### config.mk
export PLATFORM = asap7
export DESIGN_NAME = bg_cal_seq
export DESIGN_NICKNAME = d
export VERILOG_FILES = /design/src/rtl/bg_cal_seq.sv
export SDC_FILE = /design/constraint.sdc
export NUM_CORES = 1
export LEC_CHECK = 0
export BUFFER_PORTS_ARGS = -buffer_cell BUFx2_ASAP7_75t_R
export CAP_MARGIN = 20
export CORE_ASPECT_RATIO = 1.5
export CORE_UTILIZATION = 35
export CORNER = TC
export CTS_CLUSTER_SIZE = 16
export DETAILED_ROUTE_END_ITERATION = 16
export PLACE_DENSITY = 0.52
export SYNTH_ARGS = -nofsm -noshare
export SYNTH_HDL_FRONTEND = slang
export SYNTH_SLANG_ARGS = --single-unit
### constraint.sdc
# times in ps, capacitances in fF
create_clock -name clk -period 490 [get_ports clk]
set_clock_uncertainty 10 [all_clocks]
set_input_delay 49 -clock clk [delete_from_list [all_inputs] [get_ports clk]]
set_output_delay 49 -clock clk [all_outputs]
set_load 2 [all_outputs]
### src/rtl/bg_cal_seq.sv
`default_nettype none
// ============================================================================
// bg_cal_seq : bandgap trim calibration sequencer (settle, convert, capture, hold)
// Rev 1.0
// ============================================================================
module bg_cal_seq #(
  parameter int unsigned SETTLE_CYC  = 16,
  parameter int unsigned TIMEOUT_CYC = 1023,
  parameter int unsigned PERIOD_CYC  = 4096,
  parameter int unsigned DRIFT_TOL   = 2
) (
  input  logic       clk,
  input  logic       reset,
  input  logic       en,
  input  logic       recal_req,
  input  logic       err_clr,
  input  logic       bg_valid,
  input  logic [7:0] bg_coarse,
  input  logic [7:0] bg_fine,
  output logic       bg_pwrup,
  output logic [7:0] trim_coarse,
  output logic [7:0] trim_fine,
  output logic       trim_valid,
  output logic       busy,
  output logic       drift_flag,
  output logic       timeout_err,
  output logic [2:0] state
);

  typedef enum logic [2:0] {
    IDLE    = 3'd0,
    SETTLE  = 3'd1,
    CONVERT = 3'd2,
    CAPTURE = 3'd3,
    HOLD    = 3'd4,
    FAULT   = 3'd5
  } state_t;

  localparam logic [15:0] SETTLE_LAST  = 16'(SETTLE_CYC - 1);
  localparam logic [15:0] TIMEOUT_LAST = 16'(TIMEOUT_CYC - 1);
  localparam logic [15:0] PERIOD_LAST  = 16'(PERIOD_CYC - 1);
  localparam logic [15:0] DRIFT_LIM    = 16'(DRIFT_TOL);

  state_t      state_q, state_d;
  logic [15:0] cnt_q, cnt_d;
  logic        vld_prev_q;
  logic [7:0]  trim_coarse_q, trim_coarse_d;
  logic [7:0]  trim_fine_q, trim_fine_d;
  logic        trim_valid_q, trim_valid_d;
  logic        drift_q, drift_d;
  logic        terr_q, terr_d;

  logic [15:0] cnt_inc;
  logic [15:0] new_code, old_code, code_diff;
  logic        vld_edge;

  always_comb begin
    state_d       = state_q;
    cnt_d         = cnt_q;
    trim_coarse_d = trim_coarse_q;
    trim_fine_d   = trim_fine_q;
    trim_valid_d  = trim_valid_q;
    drift_d       = drift_q;

    cnt_inc   = (cnt_q == 16'hFFFF) ? cnt_q : cnt_q + 16'd1;
    new_code  = {bg_coarse, bg_fine};
    old_code  = {trim_coarse_q, trim_fine_q};
    code_diff = (new_code >= old_code) ? (new_code - old_code) : (old_code - new_code);
    // Edge reference is sampled every cycle, so a level already high on CONVERT entry is ignored
    vld_edge  = bg_valid & ~vld_prev_q;

    terr_d = (state_q == FAULT) ? 1'b1 : (err_clr ? 1'b0 : terr_q);

    case (state_q)
      IDLE: begin
        if (en) begin
          state_d = SETTLE;
          cnt_d   = 16'd0;
        end
      end
      SETTLE: begin
        if (cnt_q >= SETTLE_LAST) begin
          state_d = CONVERT;
          cnt_d   = 16'd0;
        end else begin
          cnt_d = cnt_inc;
        end
      end
      CONVERT: begin
        if (vld_edge) begin
          state_d       = CAPTURE;
          trim_coarse_d = bg_coarse;
          trim_fine_d   = bg_fine;
          trim_valid_d  = 1'b1;
          drift_d       = trim_valid_q && (code_diff > DRIFT_LIM);
        end else if (cnt_q >= TIMEOUT_LAST) begin
          state_d = FAULT;
          cnt_d   = 16'd0;
        end else begin
          cnt_d = cnt_inc;
        end
      end
      CAPTURE: begin
        state_d = HOLD;
        cnt_d   = 16'd0;
      end
      HOLD: begin
        if (recal_req || (cnt_q >= PERIOD_LAST)) begin
          state_d = SETTLE;
          cnt_d   = 16'd0;
        end else begin
          cnt_d = cnt_inc;
        end
      end
      FAULT: begin
        state_d = HOLD;
        cnt_d   = 16'd0;
      end
      default: begin
        state_d = IDLE;
        cnt_d   = 16'd0;
      end
    endcase

    // Disable overrides everything, including a capture landing in the same cycle
    if (!en) begin
      state_d       = IDLE;
      cnt_d         = 16'd0;
      trim_coarse_d = trim_coarse_q;
      trim_fine_d   = trim_fine_q;
      trim_valid_d  = 1'b0;
      drift_d       = 1'b0;
    end
  end

  always_ff @(posedge clk or posedge reset) begin
    if (reset) begin
      state_q       <= IDLE;
      cnt_q         <= 16'd0;
      vld_prev_q    <= 1'b0;
      trim_coarse_q <= 8'h80;
      trim_fine_q   <= 8'h00;
      trim_valid_q  <= 1'b0;
      drift_q       <= 1'b0;
      terr_q        <= 1'b0;
    end else begin
      state_q       <= state_d;
      cnt_q         <= cnt_d;
      vld_prev_q    <= bg_valid;
      trim_coarse_q <= trim_coarse_d;
      trim_fine_q   <= trim_fine_d;
      trim_valid_q  <= trim_valid_d;
      drift_q       <= drift_d;
      terr_q        <= terr_d;
    end
  end

  assign bg_pwrup    = (state_q == SETTLE) || (state_q == CONVERT);
  assign busy        = (state_q == SETTLE) || (state_q == CONVERT) || (state_q == CAPTURE);
  assign trim_coarse = trim_coarse_q;
  assign trim_fine   = trim_fine_q;
  assign trim_valid  = trim_valid_q;
  assign drift_flag  = drift_q;
  assign timeout_err = terr_q;
  assign state       = state_q;

endmodule
`default_nettype wire
---- Word level (Yosys, flattened, before mapping) ----
Index checks and enable logic that the tools add are counted.
Widths: inputs -> output; s select.
word-level totals
  RAM bits ................................ 0
  flip-flop bits (word level) ............. 39
  output and inout port bits .............. 24
  bits of input ports ..................... 22
  bits in latches ......................... 0
  ROM bits ................................ 0
  memories kept ........................... 0
cells by class
  equal/unequal tests ..................... 12
  multiply operators ...................... 0
  add/sub/neg operators ................... 3
  reductions and logical operators ........ 10
  bitwise gates (word level) .............. 2
  order comparisons ....................... 5
  mux-type cells .......................... 22
  shift operators ......................... 0
  div/mod/pow operators ................... 0
operator list
  operator               count
  $mux 16                7
  $pmux 16 s3            1
  $sub 16x16->16         2
  $add 16x1->16 const B  1
  $eq 16x16->1 const B   1
  $ge 16x10->1 const B   1
  $ge 16x12->1 const B   1
  $ge 16x16->1           1
  $ge 16x4->1 const B    1
  $gt 16x2->1 const B    1
  $mux 3                 5
  $pmux 3 s5             1
  $ne 3x3->1 const B     3
  $mux 1                 8
  $eq 3x2->1 const B     2
  $eq 3x3->1 const B     2
  $reduce_and 3->1       2
  $ne 2x1->1 const B     2
  $ne 4x4->1 const B     1
  $eq 3x1->1 const B     1
  $logic_not 3->1        1
  $logic_or 1x1->1       3
  $reduce_and 2->1       1
  $reduce_bool 2->1      1
  4 further kinds        4

---- Logic depth before layout (Yosys ltp) ----
Gate-level depths: netlist (run 1).
  word-level depth ........................ 7
  depth in mapped cells ................... 14

---- Worst setup path after synthesis (run 1) ----
OpenSTA, ideal clock, no wires.
  kind .................................... register to register
  start ................................... reg trim_fine_q[1] (netlist: trim_fine[1])
  end ..................................... reg drift_q (netlist: drift_flag)
  path buffers ............................ 1
  period minus slack after synthesis ...... 480.0 ps
  setup slack ............................. 10.0 ps
  arrival ................................. 461.5 ps
  required time ........................... 471.5 ps
  cell stages (with the launch flop) ...... 14
  cells stage by stage .................... DFFASRHQNx1 -> INVx1 -> FAx1 -> MAJx2 -> OA21x2 -> AND3x1 -> OA211x2 -> BUFx6f -> OR3x1 -> OA211x2 -> NOR2x1 -> AND5x1 -> AND4x1 -> OAI21x1
on the way
  word-level cells in the longest chain between the ends .. 7
  elaborated cells on any way between the ends .. 9
  classes of those cells .................. add/sub: 2; order compare: 2; mux: 4; reduce/logical: 1
ends and longest elaborated chain
  item                                            line  text
  start, declared                                 48    logic [7:0] trim_fine_q, trim_fine_d;
  start signal, assigned                          151   trim_fine_q <= trim_fine_d;
  $sub 16x16->16 or $ge 16x16->1 (tied branches)  68    code_diff = (new_code >= old_code) ? (new_code - old_code) : (old_code - new_code);
  $mux 16 (*)                                     68
  $gt 16x2->1 (*)                                 95    drift_d = trim_valid_q && (code_diff > DRIFT_LIM);
  $logic_and 1x1->1 (*)                           95
  $mux 1 (*)                                      90    if (vld_edge) begin
  $mux 1 (*)                                      74    case (state_q)
  $mux 1 (*)                                      126   if (!en) begin
  end signal, assigned                            153   drift_q <= drift_d;
  end, declared                                   50    logic drift_q, drift_d;
Every way passes the cells marked *; elsewhere a longest branch is shown, timed or not. The select of a mux whose other input is x is not followed.
A chain may end at the register's enable or synchronous reset.

---- Worst setup path in the final report (run 1) ----
Ends and elaborated chain as after synthesis.

==> metrics.md, run 1 <==
| Metric | Value |
|---|---|
| Chip Height | 17.2 um |
| CTS Root Cell | BUFx4 |
| Pin count of the biggest net entering global routing | 29 |
| 1st-iter DRT viols | 65 |
| Prevailing post-synth register cell | DFFASRHQNx1 |
| Fin crit period | 470 ps |
| Final Hold Fails | 0 |
| Clk sink count | 35 |
| Int Pwr | 0.478 mW |
| Number of synthesis warnings | 1 |
| Nets | around 540 |
| P&R area growth vs syn | 15.1% |
| Relative max-transition margin | 0.491 |
| Port bufs | 45 |
| Combinational power share | 0.766 |
| Final period util | 0.960 |
| GR Util M4 | 0.0177 |
| Number of distinct library cells after synthesis | 40 |
| Clock share of power | 0.072 |
| First-pass GRT wire length | 2060 um |
| Worst-margin pin slew | 163 ps |
| Max clock buf depth | 2 |
| WS Path Type | flop to flop |
| Ys async rst share | 1.00 |
| P_leak | 43.8 nW |
| Adder-Cell Fraction of Synth Area | 0.0392 |
| Starting Density | 0.353 |
| Total global routing overflow | 0 |
| Core area | 153 sq um |
| Cts repair resizes | 0 |
| Rows | 56 |
| Final TNS setup | 0 ps |
| Simple-gate share of the synthesized area | 0.245 |
| Total GRT Usage | 0.0765 |
| Die span in x | around 12 um |
| Pwr dens | around 14000 nW/um^2 |
| CP delay by family, top | simple AND/OR/NAND/NOR gates |
| Post-DP HPWL | 1080 um |
| Mapped cell area | 53.9 sq um |
| Setup-failing EPs final | 0 |
| Sequential area share after synthesis | 0.246 |
| Setup crit start kind | flop |
| CTS Buf Count | 5 |
| Antenna viol nets, final | 0 |
| Final worst slack | 19.8 ps |
| Cells after Synth | 435 |
| Worst Path Required | 532 ps |
| CP max-delay cell | DFFASRHQNx1 |
| #FFs+latches synth | 35 |
| Drt first pass iters | 3 |
| Complex-gate fraction of the synthesized area | 0.319 |
| H-tree levels | 2 |
| Diodes inserted | 0 |
| RePlAce Congestion | 0.559 |
| Area share of xor/xnor cells in the synthesized design | 0.0803 |
| P_sw | around 0.38 mW |
| Share of layout cells above drive strength 1 | 0.421 |
| Die area | between 200 and 250 sq um |
| Max IR drop VDD | 3.03 mV |
| Mapped Avg Cell Area | 0.124 sq um |
| Min-Delay Path Class | input port to flop |
| Worst setup EP type | flop |
| Filler cell count | 826 |
| Vias/cell | 6.91 |
| Top Usage Layer GRT | M3 |
| Maxcap violations | 0 |
| Drt total wl | 1320 um |
| Status | completed |
| Pins Over Slew Limit | 0 |
| Vias in the first global route | ~4100 |
| CTS tree | built |
| Largest family of logic cells by synthesized area | compound AO/OA/AOI/OAI gates |
| Worst path bufs/invs | 1 |
| Crit path max fanout | 16 |
| Max incr delay on CP | around 63 ps |
| Data arrival, critical path | 512 ps |
| Total Power | 0.862 mW |
| Ports | 46 |
| M3 usage | 0.181 |
| WL/cell | 2.10 um |
| DRC viols | 0 |
| Clock transition at path regs | ~23 ps |
| Worst-skew pair later-pin latency | 57 ps |
| M2 GRT Util | 0.146 |
| Worst slack, placed | 18.5 ps |
| Sequential power share | 0.162 |
| Cell Chain, Critical Path | INVx1 -> FAx1 -> MAJx2 -> OA21x2 -> AND3x1 -> OA211x2 -> NOR2x2 -> AO21x1 -> XOR2x2 -> AND5x1 -> AND4x1 -> OAI21x1 |
| Max Fclk | roughly 2100 MHz |
| Setup repair after global routing missed its margin | false |
| Net Sw Frac | 0.446 |
| DR vias | 4335 |
state kept, by name, summed over array words and instances, names as in the netlist:
signal       flops
trim_valid       1
trim_coarse      8
vld_prev_q       1
cnt_q           12
timeout_err      1
state            3
trim_fine        8
drift_flag       1
power by group through the flow:
stage / clock network [mW] / registers, mW / logic [mW]
final: 0.0617 / 0.140 / 0.660
after global routing: 0.0659 / 0.143 / 0.689
after CTS: 0.0637 / 0.140 / 0.660
after detailed placement: 0 / 0.142 / 0.658
after global placement: 0 / 0.142 / 0.657
after floorplan: 0 / 0.135 / 0.572
cell usage after synthesis, types with 3 or more instances:
cell | number | share of area
AND2x2 | 28 | 0.045
BUFx4f | 3 | 0.0065
AOI221x1 | 4 | 0.015
BUFx2 | 10 | 0.014
AND4x1 | 7 | 0.013
XNOR2x2 | 8 | 0.024
AOI21x1 | 7 | 0.015
NAND2x1 | 16 | 0.026
BUFx6f | 4 | 0.011
BUFx3 | 4 | 0.0065
INVx1 | 40 | 0.032
OR3x1 | 19 | 0.031
AND3x1 | 19 | 0.031
OAI21x1 | 14 | 0.030
OR4x1 | 6 | 0.011
AO221x1 | 3 | 0.0081
MAJx2 | 13 | 0.032
OR2x2 | 18 | 0.029
OA211x2 | 10 | 0.022
AO22x1 | 5 | 0.012
DFFASRHQNx1 | 35 | 0.25
AOI211x1 | 6 | 0.019
AND5x1 | 5 | 0.011
NOR2x1 | 21 | 0.034
AO32x1 | 7 | 0.015
XOR2x2 | 19 | 0.056
OA21x2 | 45 | 0.085
AO21x1 | 42 | 0.068
cell type report:
cell class	count	area [sq um]	share of cell area
Multi-Input combinational cell	338	36.9	0.594
Sequential cell	35	13.3	0.214
Timing Repair Buffer	59	4.52	0.0728
Tap cell	112	3.27	0.0526
Inverter	40	1.75	0.0282
Tie cell	35	1.53	0.0247
Clock buffer	6	0.714	0.0115
Clock inverter	2	0.175	0.00282
metrics by stage:
stage	utilization	cell area, sq um	hold slack (ps)	instances
after floorplan	-	55.4	28.6	469
after global placement	0.399	61.0	48.5	616
after detailed placement	0.399	61.0	48.9	616
after CTS	0.406	62.0	0.249	626
after global routing	0.407	62.1	1.01	627
final	0.407	62.1	2.46	627
cells by family (layout without fill, tap and decap cells):
logic type	after synthesis	count (layout)
buffers and inverters	61	107
adders and majority gates	15	15
other	1	35
DFF	35	35
and+or+nand+nor	144	144
AOI/OAI and AO/OA	152	152
xor gates and xnor gates	27	27
worst paths after layout:
| kind | to | slack (ps) | depth (start not counted) | from |
|---|---|---|---|---|
| min in group asynchronous | trim_coarse[4]$_DFFE_PP0P_ | 12 | 3 | reset |
| max in group asynchronous | trim_fine[2]$_DFFE_PP0P_ | 366 | 4 | reset |
| setup reg to reg | drift_flag$_DFFE_PP0P_ | 20 | 12 | trim_fine[1]$_DFFE_PP0P_ |
| hold / removal | timeout_err$_DFFE_PP0P_ | 2 | 3 | err_clr |
| hold reg to reg | cnt_q[6]$_DFFE_PP0P_ | 55 | 1 | cnt_q[6]$_DFFE_PP0P_ |
| setup / recovery | drift_flag$_DFFE_PP0P_ | 20 | 12 | trim_fine[1]$_DFFE_PP0P_ |
cell usage in the layout (no fill, tap or decap), drive strengths merged, types with 2 or more instances in the layout:
master / n
AND2: 30
AOI22: 2
AOI211: 6
AOI21: 7
NAND2: 16
OA211: 10
OR4: 6
AND3: 19
AO22: 6
XOR2: 19
OR3: 19
TIEHI: 35
OAI22: 2
INV: 42
MAJ: 13
DFFASRHQN: 35
AO32: 7
FA: 2
AO21: 42
BUF: 65
AND4: 7
AOI221: 4
OA21: 45
XNOR2: 8
AO31: 2
NOR2: 22
OAI21: 14
AND5: 5
AO221: 3
OR2: 19
repair_timing:
item,4_1_cts,5_1_grt
endpoints found under the setup margin,0,0
hold endpoints to repair,8,1
hold buffers,2,1
setup buffers,0,0
worst reg2reg max path, stage by stage (launching register included):
cell	delay, ps
DFFASRHQNx1	63
INVx1	23
FAx1	40
MAJx2	32
OA21x2	24
AND3x1	30
OA211x2	49
NOR2x2	46
AO21x1	35
XOR2x2	33
AND5x1	35
AND4x1	34
OAI21x1	11
layer usage:
| layer | wire length [um] | up-vias |
|---|---|---|
| M6 | 0 | 0 |
| M4 | 74 | 42 |
| M1 | - | 1670 |
| M7 | 0 | - |
| M2 | 439 | 2437 |
| M3 | 761 | 186 |
| M5 | 42 | 0 |
Note: power is estimated with default switching activity, not from simulation.
==> inputs of run 2 (changes only) <==
==> constraint.sdc (replaced) <==
# times in ps, capacitances in fF
create_clock -name clk -period 462 [get_ports clk]
set_clock_uncertainty 10 [all_clocks]
set_input_delay 46.2 -clock clk [delete_from_list [all_inputs] [get_ports clk]]
set_output_delay 46.2 -clock clk [all_outputs]
set_load 2 [all_outputs]
==> run 2 against run 1 <==
Worst setup slack worse by 11 ps. Clock power increased by 6.0%. Die area did not move.
==> metrics.md, run 2 (synthesized netlist as in run 1, its figures left out) <==
| Metric | Value |
|---|---|
| Worst setup EP type | flop |
| Worst R2R Path Depth | 13 (+1) |
| Net Sw Frac | 0.438 (-0.00789) |
| Max clock buf depth | 2 (unchanged) |
| Min-Delay Path Class | input port to flop |
| RePlAce Congestion | 0.550 (-1.6%) |
| Filler cell count | 827 (+0.12%) |
| P&R area growth vs syn | 18.3% |
| Status | completed |
| Ports | 46 (unchanged) |
| Final period util | 0.981 (+0.0210) |
| CTS Root Cell | BUFx4 |
| First-pass GRT wire length | 2060 um (about the same) |
| R2R Path Start | trim_fine[0]$_DFFE_PP0P_ |
| Total global routing overflow | 0 (unchanged) |
| Crit path max fanout | 3 (-13) |
| Pins Over Slew Limit | 0 (unchanged) |
| Fin crit period | 453 ps (-17.1 ps) |
| Max Fclk | 2210 MHz (+3.8%) |
| Fin cells | 647 (+3.2%) |
| Antenna viol nets, final | 0 (unchanged) |
| Final Hold Fails | 0 (unchanged) |
| CTS Buf Count | 5 (unchanged) |
| Post-DP HPWL | 1080 um (+0.18%) |
| Final TNS setup | 0 ps (unchanged) |
| Port bufs | 45 (unchanged) |
| P_sw | 0.414 mW (+7.7%) |
| Max IR drop VDD | 2.77 mV (-8.4%) |
| Int Pwr | 0.531 mW (+11%) |
| Fin area | 63.8 sq um (+2.8%) |
| Data arrival, critical path | 495 ps (-17 ps) |
| Worst-case hold path end point | trim_coarse[7]$_DFFE_PP1P_ |
| Worst-skew pair later-pin latency | 57 ps (about the same) |
| Most common cell after layout, fill and taps aside | BUFx2 |
| Chip Height | 17.2 um (unchanged) |
| Min Hold Slack | 4.87 ps (+2.42 ps) |
| Vias in the first global route | 4116 (+1.6%) |
| Pwr dens | 14800 nW/um^2 (+6.7%) |
| DRC viols | 0 (unchanged) |
| Clk sink count | 35 (unchanged) |
| Clock transition at path regs | 24 ps (about the same) |
| WS Path Type | flop to flop |
| Setup crit start kind | flop |
| Relative max-transition margin | 0.479 (-0.0119) |
| Worst Path Required | 504 ps (-28 ps) |
| Share of layout cells above drive strength 1 | 0.443 (+0.0216) |
| Drt first pass iters | 3 (unchanged) |
| Most flops, register | cnt_q |
| P_leak | 46.3 nW (+5.7%) |
| CTS tree | built |
| 1st-iter DRT viols | 46 (-29%) |
| Starting Density | 0.353 (unchanged) |
| Setup crit start | trim_fine[0]$_DFFE_PP0P_ |
| Worst-margin pin slew | 167 ps (+3.81 ps) |
| Diodes inserted | 0 (unchanged) |
| Sequential power share | 0.152 (-0.010) |
| Rows | 56 (unchanged) |
| Total GRT Usage | 0.0761 (-0.000359) |
| Core area | 153 sq um (unchanged) |
| Final core utilization | 0.418 (+0.0114) |
| Pin count of the biggest net entering global routing | 29 (unchanged) |
| Nets | 558 (+3.7%) |
| Maxcap violations | 0 (unchanged) |
| Placed cell count | 621 (+0.81%) |
| Final worst slack | 8.95 ps (-10.9 ps) |
| Setup repair after global routing missed its margin | true |
| Die area | 209 sq um (unchanged) |
| Setup-failing EPs final | 0 (unchanged) |
| WHS Path Cells | 2 (-1) |
| DR vias | 4345 (+0.23%) |
| Largest register FFs | 12 (unchanged) |
| Vias/cell | 6.72 (-2.9%) |
| Total Power | 0.945 mW (+9.6%) |
| Flop-to-flop setup slack | 9 ps (-11 ps) |
| Worst reg2reg path endpoint | drift_flag$_DFFE_PP0P_ |
| Hold_sp | bg_coarse[7] |
| Most frequent cells in the layout | BUFx2 (50), OA21x2 (45), AO21x1 (42) |
| H-tree levels | 2 (unchanged) |
| WL/cell | 2.05 um (-2.2%) |
| Die span in x | 12.1 um (unchanged) |
| Placed cell areas | 61.4 sq um (+0.65%) |
| Worst slack, placed | 6.54 ps (-12.0 ps) |
| Clock share of power | 0.069 (-0.003) |
| Drt total wl | 1330 um (+0.91%) |
| Combinational power share | 0.779 (+0.013) |
## run 2: changes by cell type in the layout (fill, tap and decap cells not counted)
cell / before / now
BUFx2: 48 / 50
BUFx3: 10 / 28
INVx1: 40 / 39
INVx2: 0 / 1
INVx4: 2 / 1
NOR2x1: 21 / 22
## run 2: metal layers
metal / global-route usage / wire length [um] / vias to the layer above
M3: 0.182 / 766 / 151
M2: 0.147 / 454 / 2443
M6: 0 / 0 / 0
M4: 0.0152 / 70 / 40
M7: 0 / 0 / -
M5: 0.0192 / 37 / 0
M1: - / - / 1711
## run 2: power groups by stage
stage	clock, mW	sequential (mW)	combinational (mW)
3_3_place_gp	0	0.147	0.704
6_report	0.0654	0.144	0.736
3_5_place_dp	0	0.147	0.707
2_1_floorplan	0	0.143	0.607
4_1_cts	0.0676	0.145	0.709
5_1_grt	0.0695	0.147	0.768
## run 2: worst max-delay path, cell delays in order, from the launching register on
cell and delay [ps]:
DFFASRHQNx1 66, BUFx3 26, AND2x2 22, FAx1 28, INVx1 18, OA211x2 35
OR4x1 42, AO21x1 31, OA211x2 34, XNOR2x2 29, OA21x2 20, AND5x1 42
AND4x1 32, OAI21x1 10
## run 2: worst max path at each step
stage | end | slack (ps) | cells after the start
after CTS | drift_flag$_DFFE_PP0P_ | 0.9 | 13
final | drift_flag$_DFFE_PP0P_ | 9 | 13
after floorplan | drift_flag$_DFFE_PP0P_ | 1 | 13
after detailed placement | drift_flag$_DFFE_PP0P_ | 7 | 13
after global routing | drift_flag$_DFFE_PP0P_ | -1 | 13
after global placement | drift_flag$_DFFE_PP0P_ | 11 | 13
## run 2: cell type report
cell class	instances	area, sq um	area share
Clock buffer	7	0.787	0.0123
Inverter	40	1.76	0.0276
Sequential cell	35	13.3	0.208
Tap cell	112	3.27	0.0512
Timing Repair Buffer	78	6.17	0.0966
Tie cell	35	1.53	0.0240
Multi-Input combinational cell	339	37.0	0.579
Clock inverter	1	0.0875	0.00137
## run 2: what timing repair did
action	4_1_cts	5_1_grt
setup buffers	0	13
setup endpoints to repair	0	1
endpoints found under the hold margin	9	0
gates resized for setup	0	2
hold buffers	4	0
==> inputs of run 3 (changes only) <==
--- a/config.mk
+++ b/config.mk
@@ -13,6 +13,7 @@
 export CTS_CLUSTER_SIZE = 16
 export DETAILED_ROUTE_END_ITERATION = 16
 export PLACE_DENSITY = 0.52
+export SETUP_SLACK_MARGIN = 30.0
 export SYNTH_ARGS = -nofsm -noshare
 export SYNTH_HDL_FRONTEND = slang
 export SYNTH_SLANG_ARGS = --single-unit
==> run 3 against run 2 <==
Global-route usage is 0.25 points higher. Routed wire length is 0.90% higher. Core utilization is 0.24 points lower. Sequential power hardly changed. Worst setup slack better by 2.9 ps.
==> metrics.md, run 3 (synthesized netlist as in run 1, its figures left out) <==
| Metric | Value |
|---|---|
| Core area | 153 sq um (unchanged) |
| Share of layout cells above drive strength 1 | 0.441 (-0.00231) |
| Cell Chain, Critical Path | NOR2x1 -> FAx1 -> MAJx2 -> OA21x2 -> AND3x1 -> OA211x2 -> BUFx3 -> OR3x1 -> OA211x2 -> NOR2x1 -> AND5x1 -> AND4x1 -> OAI21x1 |
| Clk sink count | 35 (unchanged) |
| Drt first pass iters | 2 (-1) |
| Most common cell after layout, fill and taps aside | BUFx2 |
| Flop-to-flop setup slack | 12 ps (+3 ps) |
| Setup crit start kind | flop |
| DRC viols | 0 (unchanged) |
| Final period util | 0.974 (-0.00635) |
| Vias in the first global route | 4230 (+2.8%) |
| Setup repair after global routing missed its margin | true |
| Port bufs | 45 (unchanged) |
| Total global routing overflow | 0 (unchanged) |
| H-tree levels | 2 (unchanged) |
| Drt total wl | 1340 um (+0.90%) |
| CTS Root Cell | BUFx4 |
| Most flops, register | cnt_q |
| Most frequent cells in the layout | BUFx2 (49), OA21x2 (45), AO21x1 (42) |
| Pins Over Slew Limit | 0 (unchanged) |
| Crit path max fanout | 5 (+2) |
| Post-DP HPWL | 1080 um (+0.71%) |
| Chip Height | 17.2 um (unchanged) |
| Data arrival, critical path | 493 ps (-2 ps) |
| Clock transition at path regs | 26 ps (+2 ps) |
| Worst setup EP type | flop |
| Relative max-transition margin | 0.467 (-0.0113) |
| Diodes inserted | 0 (unchanged) |
| CTS Buf Count | 5 (unchanged) |
| Ports | 46 (unchanged) |
| DR vias | 4361 (+0.37%) |
| Max clock buf depth | 2 (unchanged) |
| Min-Delay Path Class | input port to flop |
| Placed cell areas | 61.6 sq um (+0.29%) |
| RePlAce Congestion | 0.546 (-0.71%) |
| CTS tree | built |
| Max IR drop VDD | 3.17 mV (+14%) |
| Final TNS setup | 0 ps (unchanged) |
| Worst-margin pin slew | 170 ps (+3.61 ps) |
| Largest register FFs | 12 (unchanged) |
| Fin crit period | 450 ps (-2.93 ps) |
| Antenna viol nets, final | 0 (unchanged) |
| Starting Density | 0.353 (unchanged) |
| Max incr delay on CP | 70 ps (+4 ps) |
| First-pass GRT wire length | 2130 um (+3.5%) |
| WS Path Type | flop to flop |
| Worst Path Required | 505 ps (about the same) |
| Vias/cell | 6.78 (+0.99%) |
| Pwr dens | 14700 nW/um^2 (-0.52%) |
| Rows | 56 (unchanged) |
| Total Power | 0.935 mW (-1.1%) |
| Die span in x | 12.1 um (unchanged) |
| CP max-delay cell | DFFASRHQNx1 |
| Status | completed |
| Die area | 209 sq um (unchanged) |
| 1st-iter DRT viols | 75 (+63%) |
| Final Hold Fails | 0 (unchanged) |
| Worst-skew pair later-pin latency | 57 ps (about the same) |
| Setup-failing EPs final | 0 (unchanged) |
| Nets | 554 (-0.72%) |
| P&R area growth vs syn | 17.6% |
| Min Hold Slack | 2.63 ps (-2.24 ps) |
| P_leak | 45.9 nW (-0.85%) |
| Filler cell count | 845 (+2.2%) |
| Max Fclk | 2220 MHz (+0.65%) |
| Maxcap violations | 0 (unchanged) |
| Fin area | 63.5 sq um (-0.57%) |
| Total GRT Usage | 0.0786 (+0.00249) |
| Pin count of the biggest net entering global routing | 29 (unchanged) |
| WL/cell | 2.09 um (+1.5%) |
-- run 3: changes by cell type in the layout (fill, tap and decap cells not counted) --
cell and delta:
INVx4 +1, BUFx3 -3, NOR2x1 -1, BUFx4f +1
BUFx2 -1, BUFx6f -1
-- run 3: power breakdown --
group	switching (mW)	leakage, nW	internal, mW
combinational	0.346	39.3	0.382
sequential	0.0318	5.48	0.109
clock	0.0356	1.11	0.0307
total	0.413	45.9	0.522
-- run 3: final cells by class --
type / count / area (sq um) / share of cell area
Inverter: 40 / 1.76 / 0.0278
Multi-Input combinational cell: 338 / 36.9 / 0.581
Clock buffer: 6 / 0.714 / 0.0113
Tap cell: 112 / 3.27 / 0.0515
Timing Repair Buffer: 75 / 5.88 / 0.0926
Clock inverter: 2 / 0.175 / 0.00276
Sequential cell: 35 / 13.3 / 0.209
Tie cell: 35 / 1.53 / 0.0241
-- run 3: through the flow --
stage | setup WS, ps | util | std cells
after floorplan | 5.03 | - | 469
after global placement | 10.9 | 0.403 | 623
after detailed placement | 7.64 | 0.403 | 623
after CTS | 14.0 | 0.415 | 642
after global routing | -2.37 | 0.416 | 643
final | 11.9 | 0.416 | 643
-- run 3: routing by layer --
metal,vias to the layer above,global-route usage,routed length [um]
M3,177,0.186,767
M4,45,0.0139,57
M6,0,0,0
M1,1702,-,-
M5,0,0.0236,46
M7,-,0,0
M2,2437,0.153,470
-- run 3: path summary, 6_finish.rpt --
path,from,endpoint,cells after the start
max in group asynchronous,reset,trim_fine[2]$_DFFE_PP0P_,4
max,trim_fine[0]$_DFFE_PP0P_,drift_flag$_DFFE_PP0P_,13
min in group asynchronous,reset,state[2]$_DFFE_PP0P_,3
max reg2reg,trim_fine[0]$_DFFE_PP0P_,drift_flag$_DFFE_PP0P_,13
min reg2reg,cnt_q[6]$_DFFE_PP0P_,cnt_q[6]$_DFFE_PP0P_,1
min,bg_coarse[7],trim_coarse[7]$_DFFE_PP1P_,2
-- run 3: worst max-delay path, delay by kind of cell, from the launching register on --
family	cells	cell delay, ps
compound gates	4	121
fa+ha+maj	2	59
buf+inv	1	25
flops	1	70
simple gates	6	159
-- run 3: timing repair --
item	CTS	global route
endpoints found under the hold margin	11	0
resized for setup	0	1
endpoints found under the setup margin	1	1
setup buffers	7	1
pin swaps	5	4
hold buffers	4	0
gates cloned	0	0
